--- src/rtl/hwpe_stream_sink_strided.sv ---
// hwpe_stream_sink_strided: writes a 2D strided stream of beats to TCDM over NB_TCDM_PORTS 32-bit ports
module hwpe_stream_sink_strided #(
   parameter int DATA_WIDTH    = 64,
   parameter int NB_TCDM_PORTS = DATA_WIDTH/32,
   parameter int ADDR_WIDTH    = 32,
   parameter int CNT_WIDTH     = 16
) (
   input  logic                                clk_i,
   input  logic                                rst_i,
   input  logic                                clear_i,
   input  logic                                start_i,
   input  logic [ADDR_WIDTH-1:0]               base_addr_i,
   input  logic [ADDR_WIDTH-1:0]               stride0_i,
   input  logic [ADDR_WIDTH-1:0]               stride1_i,
   input  logic [CNT_WIDTH-1:0]                len0_i,
   input  logic [CNT_WIDTH-1:0]                len1_i,
   input  logic                                stream_valid_i,
   output logic                                stream_ready_o,
   input  logic [DATA_WIDTH-1:0]               stream_data_i,
   input  logic [DATA_WIDTH/8-1:0]             stream_strb_i,
   output logic [NB_TCDM_PORTS-1:0]            tcdm_req_o,
   input  logic [NB_TCDM_PORTS-1:0]            tcdm_gnt_i,
   output logic [NB_TCDM_PORTS-1:0]            tcdm_wen_o,
   output logic [NB_TCDM_PORTS*ADDR_WIDTH-1:0] tcdm_add_o,
   output logic [NB_TCDM_PORTS*4-1:0]          tcdm_be_o,
   output logic [NB_TCDM_PORTS*32-1:0]         tcdm_data_o,
   output logic                                ready_start_o,
   output logic                                busy_o,
   output logic                                done_o
);
   typedef enum logic {IDLE, WORKING} state_t;
   state_t                   state_q, state_d;
   logic [NB_TCDM_PORTS-1:0] granted_q, granted_d;
   logic [CNT_WIDTH-1:0]     j0_q, j0_d, j1_q, j1_d, len0_q, len0_d, len1_q, len1_d;
   logic [ADDR_WIDTH-1:0]    cur_q, cur_d, row_q, row_d, stride0_q, stride0_d, stride1_q, stride1_d;
   logic                     zero_q, zero_d, done_q, done_d;
   logic                     active, beat_done;
   assign active         = (state_q == WORKING) & ~zero_q & stream_valid_i;
   assign tcdm_req_o     = {NB_TCDM_PORTS{active}} & ~granted_q;
   assign beat_done      = active & (&(granted_q | tcdm_gnt_i));
   assign stream_ready_o = beat_done;
   assign tcdm_wen_o     = '0;
   assign ready_start_o  = state_q == IDLE;
   assign busy_o         = state_q == WORKING;
   assign done_o         = done_q;
   for (genvar i = 0; i < NB_TCDM_PORTS; i++) begin : g_port
      assign tcdm_add_o[i*ADDR_WIDTH +: ADDR_WIDTH] = cur_q + ADDR_WIDTH'(4*i);
      assign tcdm_be_o[i*4 +: 4]                    = stream_strb_i[i*4 +: 4];
      assign tcdm_data_o[i*32 +: 32]                = stream_data_i[i*32 +: 32];
   end
   // next state: config latch on start, grant tracking, 2D index/address walk, done pulse
   always_comb begin
      state_d   = state_q;
      granted_d = granted_q;
      j0_d      = j0_q;
      j1_d      = j1_q;
      len0_d    = len0_q;
      len1_d    = len1_q;
      cur_d     = cur_q;
      row_d     = row_q;
      stride0_d = stride0_q;
      stride1_d = stride1_q;
      zero_d    = zero_q;
      done_d    = 1'b0;
      if (clear_i) begin
         state_d   = IDLE;
         granted_d = '0;
         j0_d      = '0;
         j1_d      = '0;
      end else if (state_q == IDLE) begin
         if (start_i) begin
            state_d   = WORKING;
            granted_d = '0;
            j0_d      = '0;
            j1_d      = '0;
            len0_d    = len0_i;
            len1_d    = len1_i;
            stride0_d = stride0_i;
            stride1_d = stride1_i;
            cur_d     = base_addr_i;
            row_d     = base_addr_i;
            zero_d    = (len0_i == '0) | (len1_i == '0);
         end
      end else if (zero_q) begin
         state_d = IDLE;
         done_d  = 1'b1;
      end else if (beat_done) begin
         granted_d = '0;
         if (j0_q < len0_q - CNT_WIDTH'(1)) begin
            j0_d  = j0_q + CNT_WIDTH'(1);
            cur_d = cur_q + stride0_q;
         end else if (j1_q < len1_q - CNT_WIDTH'(1)) begin
            j0_d  = '0;
            j1_d  = j1_q + CNT_WIDTH'(1);
            row_d = row_q + stride1_q;
            cur_d = row_q + stride1_q;
         end else begin
            state_d = IDLE;
            done_d  = 1'b1;
         end
      end else begin
         granted_d = granted_q | (tcdm_req_o & tcdm_gnt_i);
      end
   end
   // state register with synchronous reset
   always_ff @(posedge clk_i) begin
      if (rst_i) begin
         state_q   <= IDLE;
         granted_q <= '0;
         j0_q      <= '0;
         j1_q      <= '0;
         len0_q    <= '0;
         len1_q    <= '0;
         cur_q     <= '0;
         row_q     <= '0;
         stride0_q <= '0;
         stride1_q <= '0;
         zero_q    <= 1'b0;
         done_q    <= 1'b0;
      end else begin
         state_q   <= state_d;
         granted_q <= granted_d;
         j0_q      <= j0_d;
         j1_q      <= j1_d;
         len0_q    <= len0_d;
         len1_q    <= len1_d;
         cur_q     <= cur_d;
         row_q     <= row_d;
         stride0_q <= stride0_d;
         stride1_q <= stride1_d;
         zero_q    <= zero_d;
         done_q    <= done_d;
      end
   end
endmodule

--- config.mk ---
export PLATFORM = asap7
export DESIGN_NAME = hwpe_stream_sink_strided
export DESIGN_NICKNAME = d
export VERILOG_FILES = /design/src/rtl/hwpe_stream_sink_strided.sv
export SDC_FILE = /design/constraint.sdc
export NUM_CORES = 1
export LEC_CHECK = 0
export BUFFER_PORTS_ARGS = -buffer_cell BUFx2_ASAP7_75t_R
export CAP_MARGIN = 15
export CORE_MARGIN = 1
export CORE_UTILIZATION = 62
export CORNER = WC
export DETAILED_ROUTE_END_ITERATION = 6
export PLACE_DENSITY = 0.95
export SLEW_MARGIN = 20
export SYNTH_ARGS = -nofsm -noshare
export SYNTH_HDL_FRONTEND = slang
export SYNTH_SLANG_ARGS = --single-unit
--- constraint.sdc ---
# times in ps, capacitances in fF
create_clock -name clk_i -period 2600 [get_ports clk_i]
set_clock_uncertainty 15 [all_clocks]
set_input_delay 260 -clock clk_i [delete_from_list [all_inputs] [get_ports clk_i]]
set_output_delay 260 -clock clk_i [all_outputs]
set_load 0.5 [all_outputs]
==> results of run 1 <==
## power by group through the flow
stage / registers (W) / logic [W] / clock network, W
finish: 0.0000852 / 0.0000622 / 0.0000616
global route: 0.0000856 / 0.0000644 / 0.0000637
CTS: 0.0000851 / 0.0000616 / 0.0000615
detailed placement: 0.0000875 / 0.0000612 / 0
global placement: 0.0000873 / 0.0000603 / 0
floorplan: 0.0000839 / 0.0000591 / 0
## cells by family after synthesis
kind of cell / Yosys count / synth area share
other: 1 / 0.000178
DFF: 197 / 0.234
xor gates and xnor gates: 176 / 0.115
adders and majority gates: 60 / 0.0327
and+or+nand+nor: 615 / 0.230
AOI/OAI and AO/OA: 532 / 0.268
buffers and inverters: 456 / 0.120
## worst paths after layout
check | cells after the start | end | slack, ps | start
hold reg to reg | 1 | row_q[31]$_SDFFE_PP0P_ | 77 | row_q[31]$_SDFFE_PP0P_
hold / removal | 1 | row_q[31]$_SDFFE_PP0P_ | 77 | row_q[31]$_SDFFE_PP0P_
setup / recovery | 11 | tcdm_add_o[63] | 1245 | cur_q[2]$_SDFFE_PP0P_
setup reg to reg | 11 | cur_q[22]$_SDFFE_PP0P_ | 1536 | len1_q[2]$_SDFFE_PP0P_
## layout make-up
| class | count | area [um^2] |
|---|---|---|
| Clock inverter | 11 | 1.81 |
| Timing Repair Buffer | 223 | 16.6 |
| Fill cell | 1726 | 142 |
| Tie cell | 2 | 0.0875 |
| Tap cell | 146 | 4.26 |
| Multi-Input combinational cell | 1383 | 158 |
| Clock buffer | 21 | 4.65 |
| Sequential cell | 197 | 57.5 |
| Inverter | 131 | 5.82 |
## stage by stage
step                      setup slack, ps  power, W  utilization  instance area [um^2]  cells
after floorplan                      1483  0.000143            -                   245   2038
after global placement               1413  0.000148        0.619                   242   2078
after detailed placement             1398  0.000149        0.620                   242   2080
after CTS                            1248  0.000208        0.637                   249   2112
after global routing                 1218  0.000214        0.637                   249   2114
final                                1245  0.000209        0.637                   249   2114
## sequential cells by signal (all words and copies together), names as in the netlist, 2 cells and up
| signal | count |
|---|---|
| granted_q | 2 |
| stride0_q | 32 |
| j0_q | 16 |
| stride1_q | 32 |
| len1_q | 16 |
| len0_q | 16 |
| row_q | 32 |
| cur_q | 32 |
| j1_q | 16 |
## critical path: cells and delay by family (launching register included)
family	cells	cell delay (ps)
xor gates and xnor gates	1	46
buffers and inverters	1	25
DFF	1	132
and+or+nand+nor	9	737
## cell usage in the layout (no fill, tap or decap), types with 38 or more instances in the layout
cell type / netlist / routed
AND2x2: 83 / 83
AND3x1: 62 / 62
AND4x1: 48 / 48
AO21x1: 81 / 81
AOI211x1: 43 / 43
BUFx2: 325 / 215
DFFHQNx1: 197 / 196
INVx1: 131 / 128
MAJx2: 58 / 58
NAND2x1: 190 / 190
NOR2x1: 38 / 38
OA211x2: 152 / 152
OA21x2: 102 / 102
OR2x2: 65 / 65
OR3x1: 71 / 71
XNOR2x2: 91 / 91
XOR2x2: 85 / 85
## layer usage
layer / global-route usage / vias to the layer above / routed length (um)
M1: - / 6772 / -
M2: 0.287 / 9679 / 1720
M5: 0.0440 / 40 / 248
M4: 0.0385 / 262 / 746
M6: 0.00376 / 2 / 23
M3: 0.283 / 1417 / 2770
M7: 0 / - / 0
==> impl_results.md, run 1 <==
- Worst vdd ir: 0.449 mV
- Setup repair bufs after CTS: 0
- Largest net degree at the start of global routing: 119
- Initial Util: 0.628
- Crit path kind: flop to output pin
- First-pass GRT wire length: 8.43 mm
- Setup crit start kind: flop
- CP most frequent cell: OR5x1
- Total number of vias: 18,200
- Share of the synthesized area in the top cell type: 0.234
- Vias in the first global route: 16,500
- Setup tns final: 0 ps
- Top-count cell post-synth: BUFx2
- DRT Pass-1 Iters: 4
- Slowest cell on crit path: DFFHQNx1
- Critical-path maximum fanout: 11
- CTS buffer count: 17
- Netlist cell types: 39
- Total gr overflow: 0
- Post-cts repair resize count: 0
- Sequential power share: 0.408
- CP max stage delay: 132 ps
- CP endpoint kind: output pin
- Req. time, crit path: 2325 ps
- Top_reg_cell synth: DFFHQNx1
- # H-tree levels: 4
- Sw frac: 0.311
- # rows: 73
- Clk sinks: 197
- Post-synthesis register bit count: 197
- Nets: 2,164
- CTS Hold Buffers Added: 0
- Worst-Skew Late Latency: 137 ps
- Die Wd: 21.9 um
- Area delta synth->final: 1.56%
- CP arrival: 1080 ps
- Slew Limit Fails: 0
- 1st-iter DRT viols: 461
- TritonCTS clock tree: done
- Detailed Route WL: 5.51 mm
- Die Height: 21.9 um
- Leading area contributor after synthesis: DFFHQNx1
- Setup Viol. Count Final: 0
- CTS root buf: BUFx4
- Static Leak: 3070 nW
- CP cell instances: OR5x1 > OR5x1 > OR5x1 > OR5x1 > OR4x1 > OR4x1 > OR2x2 > OR4x1 > OR3x1 > XNOR2x2 > BUFx2
- Clk pwr share: 0.295
- Fraction of layout cells with a size suffix above 1: 0.473
- Fmax: 0.738 GHz
- CTS Buffer Depth: 2
- Switching power total: 0.0000650 W
- Number of port buffers: 204
- Synth Instances: 2,037
- Vias per cell: 8.60
- Internal power: 0.000141 W
- Sequential fraction of the synthesis area: 0.234
- DRC: 0
- Die ar.: 479 um^2
- Antenna Cells: 0
- Power density over the cells: 840 mW/mm^2
- GPL Wtd Cong: 0.598
- Async set-reset flop share out of synthesis: 0
- Final Hold Vio Count: 0
- RSZ-0062 raised after global routing: false
- Fin crit period: 1355 ps
- Synth top cells by count: 325 x BUFx2, 197 x DFFHQNx1, 190 x NAND2x1, 152 x OA211x2, 131 x INVx1
- Core Box Area: 391 um^2
- Slew headroom: 0.174
- Synthesized area: 245 um^2
- Mean post-synth cell area: 0.120 um^2
- Worst min path class: flop to flop
- Final Cycle Share: 0.521
- Post-route ant nets: 0
- Ranking of synthesized cells by area: DFFHQNx1 23%, BUFx2 9.7%, OA211x2 7.2%
- Yosys warning total: 1
- GRT Util Overall: 0.135
- Worst-path clk slew: 32 ps
- Wire per inst: 2.61 um
- IO Pins: 351
- Outcome: completed
- Actual slew at the worst max-slew pin: 264 ps
- Max-cap violations: 0
- Detailed placement HPWL: 4.18 mm
- Logic pwr share: 0.298
- Final Hold Slack: 76.5 ps
No activity file was read; power rests on OpenSTA's default activity.
==> run 2, diff against run 1 <==
--- a/config.mk
+++ b/config.mk
@@ -8,10 +8,10 @@
 export BUFFER_PORTS_ARGS = -buffer_cell BUFx2_ASAP7_75t_R
 export CAP_MARGIN = 15
 export CORE_MARGIN = 1
-export CORE_UTILIZATION = 62
+export CORE_UTILIZATION = 58
 export CORNER = WC
 export DETAILED_ROUTE_END_ITERATION = 6
-export PLACE_DENSITY = 0.95
+export PLACE_DENSITY = 0.91
 export SLEW_MARGIN = 20
 export SYNTH_ARGS = -nofsm -noshare
 export SYNTH_HDL_FRONTEND = slang
==> constraint.sdc (replaced) <==
# times in ps, capacitances in fF
create_clock -name clk_i -period 1270 [get_ports clk_i]
set_clock_uncertainty 15 [all_clocks]
set_input_delay 127 -clock clk_i [delete_from_list [all_inputs] [get_ports clk_i]]
set_output_delay 127 -clock clk_i [all_outputs]
set_load 0.5 [all_outputs]
==> run 2 against run 1 <==
Effect of this change: clock-buffer cell count down 2; setup slack worse by 1200 ps; final cell count up 0.38%; flip-flop and latch count is the same; combinational power increased by 99%; critical path depth unchanged; sequential share of layout area fell by 0.061 points; cell area grew 0.26%; sequential power is 100% higher; register-to-register slack worse by 1200 ps; critical path type unchanged; largest power group unchanged.
==> impl_results.md, run 2 (synthesized netlist as in run 1, its figures left out) <==
- Slew headroom: 0.228 (was 0.174)
- Crit path kind: flop to output pin (unchanged)
- Post-route ant nets: 0 (unchanged)
- Worst vdd ir: 1.16 mV (was 0.449 mV)
- Sw frac: 0.321 (was 0.311)
- Reg2reg setup slack: 291 ps (was 1536 ps)
- CTS Buffer Depth: 2 (unchanged)
- Core Box Area: 416 um^2 (was 391 um^2)
- Setup tns final: 0 ps (unchanged)
- Fraction of layout cells with a size suffix above 1: 0.474 (was 0.473)
- Vias per cell: 8.42 (was 8.60)
- Antenna Cells: 0 (unchanged)
- Worst Hold Path Cells: 2 (was 1)
- Logic pwr share: 0.297 (was 0.298)
- Final Cycle Share: 0.956
- Area delta synth->final: 1.83% (was 1.56%)
- Post-cts repair resize count: 0 (unchanged)
- Setup Viol. Count Final: 0 (unchanged)
- First-pass GRT wire length: 8.42 mm (was 8.43 mm)
- GRT Util Overall: 0.127 (was 0.135)
- Die Height: 22.6 um (was 21.9 um)
- Req. time, crit path: 1128 ps (was 2325 ps)
- DRT Pass-1 Iters: 6 (was 4)
- Hold_sp: stride0_i[8] (was row_q[31]$_SDFFE_PP0P_)
- IO Pins: 351 (unchanged)
- Clk sinks: 197 (unchanged)
- Worst-path clk slew: 33 ps (was 32 ps)
- GPL Wtd Cong: 0.623 (was 0.598)
- CP arrival: 1073 ps (was 1080 ps)
- Worst-Skew Late Latency: 138 ps (was 137 ps)
- Setup crit start kind: flop (unchanged)
- Detailed placement HPWL: 4.27 mm (was 4.18 mm)
- DRC: 0 (unchanged)
- Fill cells: 1,926 (was 1,726)
- RSZ-0062 raised after global routing: false (unchanged)
- Fin util: 0.601 (was 0.637)
- 1st-iter DRT viols: 563 (was 461)
- Worst min path class: primary input to flop (was flop to flop)
- Power density over the cells: 1680 mW/mm^2 (was 840 mW/mm^2)
- CTS buffer count: 17 (unchanged)
- Vias in the first global route: 16,600 (was 16,500)
- Critical-path maximum fanout: 11 (unchanged)
- Static Leak: 3060 nW (was 3070 nW)
- Fin crit period: 1215 ps
- Die Wd: 22.6 um (was 21.9 um)
- Internal power: 0.000282 W (was 0.000141 W)
- Most frequent cells in the layout: 217 x BUFx2, 196 x DFFHQNx1, 190 x NAND2x1 (was 215 x BUFx2, 196 x DFFHQNx1, 190 x NAND2x1)
- CP endpoint kind: output pin (unchanged)
- Reg-to-Reg Start: len1_q[2]$_SDFFE_PP0P_ (unchanged)
- Clk pwr share: 0.288 (was 0.295)
- Nets: 2,168 (was 2,164)
- Detailed Route WL: 5.47 mm (was 5.51 mm)
- Area of the multi-input gates: 158 um^2 (unchanged)
- Reg-to-Reg End: cur_q[10]$_SDFFE_PP0P_ (was cur_q[22]$_SDFFE_PP0P_)
- CTS Hold Buffers Added: 0 (unchanged)
- Register area: 57.5 um^2 (unchanged)
- Wire per inst: 2.58 um (was 2.61 um)
- Final Hold Slack: 21.3 ps (was 76.5 ps)
- Number of port buffers: 204 (unchanged)
- Outcome: completed (unchanged)
- Actual slew at the worst max-slew pin: 247 ps (was 264 ps)
- Final Hold Vio Count: 0 (unchanged)
- Initial Util: 0.590 (was 0.628)
- Fmax: 0.823 GHz
- Total number of vias: 17,900 (was 18,200)
- R2R depth: 11 (unchanged)
- Die ar.: 509 um^2 (was 479 um^2)
- # rows: 75 (was 73)
- Max-cap violations: 0 (unchanged)
- CTS root buf: BUFx4 (unchanged)
- Commonest non-fill, non-tap cell in the layout: BUFx2 (unchanged)
- # H-tree levels: 4 (unchanged)
- Total gr overflow: 0 (unchanged)
- Sequential power share: 0.415 (was 0.408)
- Hold Path End: stride0_q[8]$_SDFFE_PP0P_ (was row_q[31]$_SDFFE_PP0P_)
- Switching power total: 0.000135 W (was 0.0000650 W)
- Slew Limit Fails: 0 (unchanged)
- Largest net degree at the start of global routing: 88 (was 119)
- Setup repair bufs after CTS: 0 (unchanged)
- Total power: 0.000419 W (was 0.000209 W)
- TritonCTS clock tree: done (unchanged)
[run 2: worst max-delay path by stage]
| stage | from | to | slack [ps] | cells after the start |
|---|---|---|---|---|
| 3_5_place_dp | cur_q[2]$_SDFFE_PP0P_ | tcdm_add_o[63] | 203 | 11 |
| 2_1_floorplan | cur_q[2]$_SDFFE_PP0P_ | tcdm_add_o[63] | 286 | 11 |
| 3_3_place_gp | cur_q[2]$_SDFFE_PP0P_ | tcdm_add_o[63] | 217 | 11 |
| 5_1_grt | cur_q[2]$_SDFFE_PP0P_ | tcdm_add_o[63] | 19 | 11 |
| 4_1_cts | cur_q[2]$_SDFFE_PP0P_ | tcdm_add_o[63] | 52 | 11 |
| 6_report | cur_q[2]$_SDFFE_PP0P_ | tcdm_add_o[63] | 55 | 11 |
[run 2: power by group through the flow]
stage	Sequential [W]	Clock, W	Combinational [W]
2_1_floorplan	0.000171	0	0.000118
5_1_grt	0.000175	0.000126	0.000129
4_1_cts	0.000174	0.000121	0.000124
3_3_place_gp	0.000178	0	0.000121
3_5_place_dp	0.000179	0	0.000123
6_report	0.000174	0.000121	0.000124
[run 2: layout make-up]
cell class,instances,area share
clock inverter,13,0.0112
timing repair buffer,227,0.0675
multi-input combinational,1383,0.634
tap,150,0.0175
sequential,197,0.230
inverter,131,0.0232
tie,2,0.000350
clock buffer,19,0.0161
[run 2: per-layer routing]
metal	global-route usage	wire length [um]	up-vias	share of wire
M7	0	0	-	0
M4	0.0457	746	262	0.14
M1	-	-	6780	-
M6	0.00577	24	2	0.0044
M2	0.268	1750	9549	0.32
M3	0.259	2660	1235	0.49
M5	0.0429	282	42	0.052
[run 2: per-stage QoR]
stage	std cells	cell area (um^2)	setup slack [ps]
floorplan	2038	245	286
global placement	2085	242	217
detailed placement	2090	243	203
CTS	2122	250	52.0
global route	2122	250	18.8
finish	2122	250	55.5
[run 2: worst max-delay path, stage by stage, from the launching register on]
cell and delay, ps:
DFFHQNx1 130, OR5x1 100, OR5x1 102, OR5x1 95
OR5x1 98, OR4x1 83, OR4x1 73, OR2x2 51
OR4x1 75, OR3x1 55, XNOR2x2 46, BUFx2 25
==> run 3, diff against run 2 <==
--- a/config.mk
+++ b/config.mk
@@ -11,6 +11,7 @@
 export CORE_UTILIZATION = 58
 export CORNER = WC
 export DETAILED_ROUTE_END_ITERATION = 6
+export MAX_ROUTING_LAYER = M5
 export PLACE_DENSITY = 0.91
 export SLEW_MARGIN = 20
 export SYNTH_ARGS = -nofsm -noshare
==> run 3 against run 2 <==
Effect of this change: hold slack improved by 0.26 ps; cell area increased by 0.22%; wire length increased by 1.2%; global-route usage increased by 3.9 points; clock power increased by 7%; via count decreased by 0.39%.
==> impl_results.md, run 3 (synthesized netlist as in run 1, its figures left out) <==
- Outcome: completed (unchanged)
- Crit path kind: flop to output pin (unchanged)
- Setup repair bufs after CTS: 0 (unchanged)
- Die Height: 22.6 um (unchanged)
- Clk sinks: 197 (unchanged)
- RSZ-0062 raised after global routing: false (unchanged)
- # rows: 75 (unchanged)
- Wire per inst: 2.61 um (was 2.58 um)
- Post-route ant nets: 0 (unchanged)
- Fill cells: 1,939 (was 1,926)
- Worst Slack Setup Final: 57.7 ps (was 55.5 ps)
- Worst Hold Path Cells: 2 (unchanged)
- Slew headroom: 0.269 (was 0.228)
- Die ar.: 509 um^2 (unchanged)
- Worst-Skew Late Latency: 138 ps (about the same)
- Total number of vias: 17,800 (was 17,900)
- TritonCTS clock tree: done (unchanged)
- Post-cts repair resize count: 0 (unchanged)
- GPL Wtd Cong: 0.685 (was 0.623)
- Hold Path End: stride1_q[30]$_SDFFE_PP0P_ (was stride0_q[8]$_SDFFE_PP0P_)
- IO Pins: 351 (unchanged)
- Fraction of layout cells with a size suffix above 1: 0.473 (was 0.474)
- Critical-path maximum fanout: 11 (unchanged)
- Number of port buffers: 204 (unchanged)
- Reg2reg setup slack: 173 ps (was 291 ps)
- CTS root buf: BUFx4 (unchanged)
- Initial Util: 0.590 (unchanged)
- Final Cycle Share: 0.955 (was 0.956)
- Actual slew at the worst max-slew pin: 234 ps (was 247 ps)
- Power density over the cells: 1710 mW/mm^2 (was 1680 mW/mm^2)
- First-pass GRT wire length: 8.45 mm (was 8.42 mm)
- Setup crit start kind: flop (unchanged)
- Max-cap violations: 0 (unchanged)
- Commonest non-fill, non-tap cell in the layout: BUFx2 (unchanged)
- Setup tns final: 0 ps (unchanged)
- Vias per cell: 8.40 (was 8.42)
- Most frequent cells in the layout: 215 x BUFx2, 196 x DFFHQNx1, 190 x NAND2x1 (was 217 x BUFx2, 196 x DFFHQNx1, 190 x NAND2x1)
- DRC: 0 (unchanged)
- GRT Util Overall: 0.166 (was 0.127)
- Reg-to-Reg End: cur_q[8]$_SDFFE_PP0P_ (was cur_q[10]$_SDFFE_PP0P_)
- CTS Hold Buffers Added: 0 (unchanged)
- Antenna Cells: 0 (unchanged)
- Worst-path clk slew: 30 ps (was 33 ps)
- Hold_sp: stride1_i[30] (was stride0_i[8])
- Fin crit period: 1212 ps (was 1215 ps)
- Fin util: 0.602 (was 0.601)
- Detailed placement HPWL: 4.28 mm (was 4.27 mm)
- Worst vdd ir: 1.15 mV (was 1.16 mV)
- Setup Viol. Count Final: 0 (unchanged)
- Die Wd: 22.6 um (unchanged)
- DRT Pass-1 Iters: 6 (unchanged)
- # H-tree levels: 4 (unchanged)
- Vias in the first global route: 16,600 (about the same)
- Worst min path class: primary input to flop (unchanged)
- Static Leak: 3070 nW (was 3060 nW)
- 1st-iter DRT viols: 481 (was 563)
- Detailed Route WL: 5.53 mm (was 5.47 mm)
- CP arrival: 1070 ps (was 1073 ps)
- CTS Buffer Depth: 2 (unchanged)
- Nets: 2,164 (was 2,168)
- Total power: 0.000428 W (was 0.000419 W)
- Req. time, crit path: 1128 ps (about the same)
- Fmax: 0.825 GHz (was 0.823 GHz)
- Area delta synth->final: 2.05% (was 1.83%)
- Reg-to-Reg Start: len1_q[2]$_SDFFE_PP0P_ (unchanged)
- Core Box Area: 416 um^2 (unchanged)
- CTS buffer count: 17 (unchanged)
- Total gr overflow: 0 (unchanged)
- R2R depth: 11 (unchanged)
- Slew Limit Fails: 0 (unchanged)
- Pre-CTS WS: 206 ps (was 203 ps)
- Final Hold Vio Count: 0 (unchanged)
- Largest net degree at the start of global routing: 87 (was 88)
- CP endpoint kind: output pin (unchanged)
run 3: area by class of cell:
cell class | count | area [um^2] | area share
tie cells | 2 | 0.0875 | 0.000350
inverters | 131 | 5.80 | 0.0232
well taps | 150 | 4.37 | 0.0175
multi-input cells | 1383 | 158 | 0.633
clock inverters | 12 | 3.02 | 0.0121
clock buffers | 20 | 4.68 | 0.0187
flip-flops and latches | 197 | 57.5 | 0.230
repair buffers | 223 | 16.5 | 0.0659
run 3: critical path: stages, from the launching register on:
cell      delay (ps)
DFFHQNx1         130
OR5x1            101
OR5x1            102
OR5x1             96
OR5x1             97
OR4x1             82
OR4x1             72
OR2x2             50
OR4x1             76
OR3x1             56
XNOR2x2           46
BUFx2             25
run 3: routing by layer:
| layer | wire length [um] | track usage | vias up |
|---|---|---|---|
| M1 | - | - | 6772 |
| M2 | 1840 | 0.275 | 9503 |
| M3 | 2730 | 0.264 | 1255 |
| M4 | 712 | 0.0459 | 271 |
| M5 | 248 | 0.0373 | 0 |
| M6 | 0 | - | 0 |
| M7 | 0 | - | - |
run 3: how the worst max path moves through the flow:
stage | from | endpoint | slack [ps] | depth (start not counted)
2_1_floorplan | cur_q[2]$_SDFFE_PP0P_ | tcdm_add_o[63] | 286 | 11
6_report | cur_q[2]$_SDFFE_PP0P_ | tcdm_add_o[63] | 58 | 11
5_1_grt | cur_q[2]$_SDFFE_PP0P_ | tcdm_add_o[63] | 25 | 11
4_1_cts | cur_q[2]$_SDFFE_PP0P_ | tcdm_add_o[63] | 57 | 11
3_3_place_gp | cur_q[2]$_SDFFE_PP0P_ | tcdm_add_o[63] | 215 | 11
3_5_place_dp | cur_q[2]$_SDFFE_PP0P_ | tcdm_add_o[63] | 206 | 11
run 3: power breakdown:
| part | switching, W | leakage (nW) | total [W] | internal, W |
|---|---|---|---|---|
| sequential | 0.0000173 | 534 | 0.000174 | 0.000156 |
| combinational | 0.0000556 | 2410 | 0.000124 | 0.0000663 |
| clock | 0.0000622 | 123 | 0.000130 | 0.0000678 |
run 3: stage by stage:
| step | cell area [um^2] | instances | hold slack [ps] |
|---|---|---|---|
| after global placement | 242 | 2084 | 73.9 |
| after detailed placement | 242 | 2086 | 76.2 |
| final | 250 | 2118 | 21.5 |
| after global routing | 250 | 2118 | 9.87 |
| after floorplan | 245 | 2038 | 69.9 |
| after CTS | 250 | 2118 | 21.5 |
